==> config.mk <==
export PLATFORM = asap7
export DESIGN_NAME = rr_mux_arb
export DESIGN_NICKNAME = d
export VERILOG_FILES = /design/src/rtl/rr_mux_arb.sv
export SDC_FILE = /design/constraint.sdc
export NUM_CORES = 1
export LEC_CHECK = 0
export CAP_MARGIN = 20
export CORE_UTILIZATION = 50
export CORNER = TC
export DETAILED_ROUTE_END_ITERATION = 16
export DONT_BUFFER_PORTS = 1
export PLACE_DENSITY = 0.73
export SLEW_MARGIN = 0
export SYNTH_ARGS = -nofsm -noshare
export SYNTH_HDL_FRONTEND = slang
export SYNTH_SLANG_ARGS = --single-unit
==> constraint.sdc <==
# times in ps, capacitances in fF
create_clock -name clk -period 899 [get_ports clk]
set_input_delay 89.9 -clock clk [delete_from_list [all_inputs] [get_ports clk]]
set_output_delay 89.9 -clock clk [all_outputs]
set_load 0.5 [all_outputs]
==> src/rtl/rr_mux_arb.sv <==
// N-channel W-bit selector with a single registered output stage.
// Fixed-select or round-robin grant, valid/ready on inputs and output.
//
// Ports:
//   clk, rst_n           clock, async active-low reset
//   in_data  [N*W]       packed channel data, ch i at [i*W +: W]
//   in_valid [N]         per-channel valid
//   in_ready [N]         per-channel grant, onehot0
//   mode                 0 = fixed select, 1 = round-robin
//   sel      [SEL_W]     channel chosen in fixed mode
//   out_data [W]         registered data
//   out_ch   [SEL_W]     source channel of out_data
//   out_valid            output register full
//   out_ready            downstream accepts
module rr_mux_arb #(
  parameter int WIDTH  = 16,
  parameter int NUM_CH = 4,
  parameter int SEL_W  = $clog2(NUM_CH)
) (
  input  logic                    clk,
  input  logic                    rst_n,
  input  logic [NUM_CH*WIDTH-1:0] in_data,
  input  logic [NUM_CH-1:0]       in_valid,
  output logic [NUM_CH-1:0]       in_ready,
  input  logic                    mode,
  input  logic [SEL_W-1:0]        sel,
  output logic [WIDTH-1:0]        out_data,
  output logic [SEL_W-1:0]        out_ch,
  output logic                    out_valid,
  input  logic                    out_ready
);

  logic [WIDTH-1:0] r_data;
  logic [SEL_W-1:0] r_ch;
  logic             r_valid;
  logic [SEL_W-1:0] r_rr_ptr;

  logic             w_load_en;
  logic             w_fix_vld;
  logic [SEL_W-1:0] w_fix_idx;
  logic             w_rr_vld;
  logic [SEL_W-1:0] w_rr_idx;
  logic             w_gnt_vld;
  logic [SEL_W-1:0] w_gnt_idx;
  logic [WIDTH-1:0] w_gnt_data;
  logic             w_xfer;
  logic [SEL_W-1:0] w_ptr_nxt;

  assign w_load_en = !r_valid | out_ready;

  // Only an in-range sel can match a loop index,
  // so sel >= NUM_CH grants nothing.
  always_comb begin
    w_fix_vld = 1'b0;
    w_fix_idx = '0;
    for (int i = 0; i < NUM_CH; i++) begin
      if (sel == SEL_W'(i) && in_valid[i]) begin
        w_fix_vld = 1'b1;
        w_fix_idx = SEL_W'(i);
      end
    end
  end

  // Scan from the farthest offset down so the
  // nearest valid channel after rr_ptr wins.
  always_comb begin
    logic [SEL_W:0] w_sum;
    w_rr_vld = 1'b0;
    w_rr_idx = '0;
    w_sum    = '0;
    for (int k = NUM_CH - 1; k >= 0; k--) begin
      w_sum = {1'b0, r_rr_ptr} + (SEL_W+1)'(k);
      if (w_sum >= (SEL_W+1)'(NUM_CH))
        w_sum = w_sum - (SEL_W+1)'(NUM_CH);
      if (in_valid[w_sum[SEL_W-1:0]]) begin
        w_rr_vld = 1'b1;
        w_rr_idx = w_sum[SEL_W-1:0];
      end
    end
  end

  assign w_gnt_vld = mode ? w_rr_vld : w_fix_vld;
  assign w_gnt_idx = mode ? w_rr_idx : w_fix_idx;
  assign w_xfer    = w_gnt_vld & w_load_en & rst_n;

  always_comb begin
    w_gnt_data = '0;
    for (int i = 0; i < NUM_CH; i++) begin
      if (w_gnt_idx == SEL_W'(i))
        w_gnt_data = in_data[i*WIDTH +: WIDTH];
    end
  end

  always_comb begin
    in_ready = '0;
    for (int i = 0; i < NUM_CH; i++) begin
      if (w_xfer && w_gnt_idx == SEL_W'(i))
        in_ready[i] = 1'b1;
    end
  end

  assign w_ptr_nxt = (w_gnt_idx == SEL_W'(NUM_CH - 1))
                   ? '0 : w_gnt_idx + 1'b1;

  always_ff @(posedge clk or negedge rst_n) begin
    if (!rst_n) begin
      r_data   <= '0;
      r_ch     <= '0;
      r_valid  <= 1'b0;
      r_rr_ptr <= '0;
    end else begin
      if (w_xfer) begin
        r_data  <= w_gnt_data;
        r_ch    <= w_gnt_idx;
        r_valid <= 1'b1;
        if (mode)
          r_rr_ptr <= w_ptr_nxt;
      end else if (out_ready) begin
        r_valid <= 1'b0;
      end
    end
  end

  assign out_data  = r_data;
  assign out_ch    = r_ch;
  assign out_valid = r_valid;

endmodule

==> flow_summary.ini <==
[final_layout]
drive_gt1_share_pct = 22.8
multi_input_area_um2 = 19.0
fin_util_pct = 53.3
fin_nets = 312
final_cell_mix = AND3x1, INVx1, DFFASRHQNx1, TIEHIx1, NAND2x1
num-fill-cells = 329
seqCellArea_um2 = 7.96
area_growth_pct = 3.09
n_antenna_cell = 0
final_common_cell = AND3x1

[detailed_routing]
vias_per_cell = 7.65
drt_iter0_drc = 75
vias = 2240
firstDrtPassIters = 4
routed_wirelength_um = 691
detail-route-antenna-nets = 0
wl_per_cell_um = 2.36
drc = 0

[pwr]
power.density_nw_per_um2 = 4120
ir_drop_v = 0.000671
cellLeakagePower_nw = 17.8

[yosys]
syn_area_um2 = 30.2
ys.flop_type = DFFASRHQNx1
ys_ff_latch = 21
postSynthAreaPerCell_um2 = 0.130
async_reset_ff_share_pct = 100
yosysWarnings = 1
synthDistinctLibCells = 31
syn_inst = 233
yosysSeqAreaShare_pct = 26.4

[sta]
period_share_pct = 61.6
fin_ws_ps = 345
setup_violations = 0
rsz0062_at_grt = no
worstMarginPinSlew_ps = 271
fin_crit_ps = 554
max_freq_ghz = 1.81
fin_skew_ps = 4.79
tns_ps = 0
maxSlewViolCount = 0
hold_viol = 0
slew_headroom_pct = 15.3

[die]
die_h_um = 9.77
fp-row-count = 28
core_area_um2 = 58.4
dieWidth_um = 9.77
start_util_pct = 51.7
io_pins = 97
die-area_um2 = 95.4

[clock_tree]
clk_path_buf_depth = 2
cts_resized = 0
cts_setup_buffers = 0
h-tree-depth = 1
clk_latency_ps = 48
hold_buffers = 0
cts_tree = done
clk_pin_slew_ps = 37
cts_root_buf = BUFx2
cts_buffers = 3
cts.sinks = 21

[worst_setup_path]
r2r_end = out_data[11]
cp.arrival_ps = 464
path_max_fanout = 34
timing.rr.start = r_rr_ptr[0]
worstSetupPathType = reg2out
required_ps = 809
critical_path.endpoint_type = output port
reg2regPathDepth = 6
rrSetupSlack_ps = 444
startpoint_type = flip-flop

[global_routing]
grt_overflow = 0
grt_max_degree = 35
track_usage_pct = 8.68
grt_pass1_wl_um = 1070
grt_pass1_vias = 2061

[placed_design]
preCtsSetupSlack_ps = 409
gp_congestion = 0.519
port_buffers = 0
place_hpwl_um = 525

[worst_hold_path]
hold_class = in2async

[run_status]
outcome = complete, no violations

[run]
cap_violations = 0
routing by layer:
layer	vias to the layer above	wire, um	global-route usage, %	part of all wire, %
M7	-	0	0	0
M6	2	0	0	0
M5	2	86	6.68	12
M4	61	101	3.39	15
M3	194	267	14.2	39
M2	1148	236	19.1	34
M1	833	-	-	-
where the power goes:
group          total [mW]  internal [mW]  switching [mW]
Clock              0.0130        0.00456         0.00841
Sequential         0.0489         0.0400         0.00888
Combinational      0.0664         0.0324          0.0339
kinds of logic (layout without fill, tap and decap cells):
family,count (synthesis),after routing,share of synthesized area [%]
AOI/OAI and AO/OA,67,67,34.6
xor gates and xnor gates,1,1,0.531
buffers and inverters,49,33,10.4
DFF,21,21,26.4
other,1,21,0.145
and+or+nand+nor,94,94,27.9
worst max-delay path by stage:
stage,to,start
2_1_floorplan,in_ready[0],in_valid[1]
3_3_place_gp,in_ready[1],r_rr_ptr[0]
3_5_place_dp,in_ready[1],r_rr_ptr[0]
4_1_cts,in_ready[1],r_rr_ptr[0]
5_1_grt,in_ready[1],r_rr_ptr[0]
6_report,in_ready[1],r_rr_ptr[0]
layout make-up:
type	count	share of cell area (%)
clock buffers	4	0.937
inverters	29	4.12
multi-input cells	162	61.2
flip-flops and latches	21	25.6
well taps	56	5.25
tie cells	21	2.95
worst max-delay path: stages (launching register included):
cell and delay (ps):
DFFASRHQNx1 98, NOR2x1 26, AO21x1 25, AO221x1 97, NAND2x2 109, INVx1 27
AND3x1 23
cell usage after synthesis (4+ instances only):
library cell | n | area [um^2]
AO31x2 | 4 | 0.933
AND3x1 | 56 | 4.90
OA21x2 | 8 | 0.816
AO211x2 | 5 | 1.17
INVx1 | 28 | 1.22
NAND2x1 | 20 | 1.75
AO21x1 | 7 | 0.612
OA211x2 | 6 | 0.700
OA31x2 | 13 | 2.84
AND2x2 | 8 | 0.700
BUFx2 | 12 | 0.875
AO221x1 | 17 | 2.48
DFFASRHQNx1 | 21 | 7.96
BUFx6f | 5 | 0.729
registers in the layout, summed over array words and instances (netlist names):
signal	cells
out_valid	1
out_data	16
r_rr_ptr	2
out_ch	2
per-stage QoR:
stage                     cells  instance area, um^2  power (mW)  hold WS (ps)
after detailed placement    289                 30.8       0.116          60.2
after global routing        293                 31.1       0.134          6.60
after global placement      289                 30.8       0.115          59.8
after CTS                   293                 31.1       0.129          10.8
after floorplan             253                 31.1       0.116          58.0
final                       293                 31.1       0.128          11.5
Note: power is estimated with default switching activity, not from simulation.
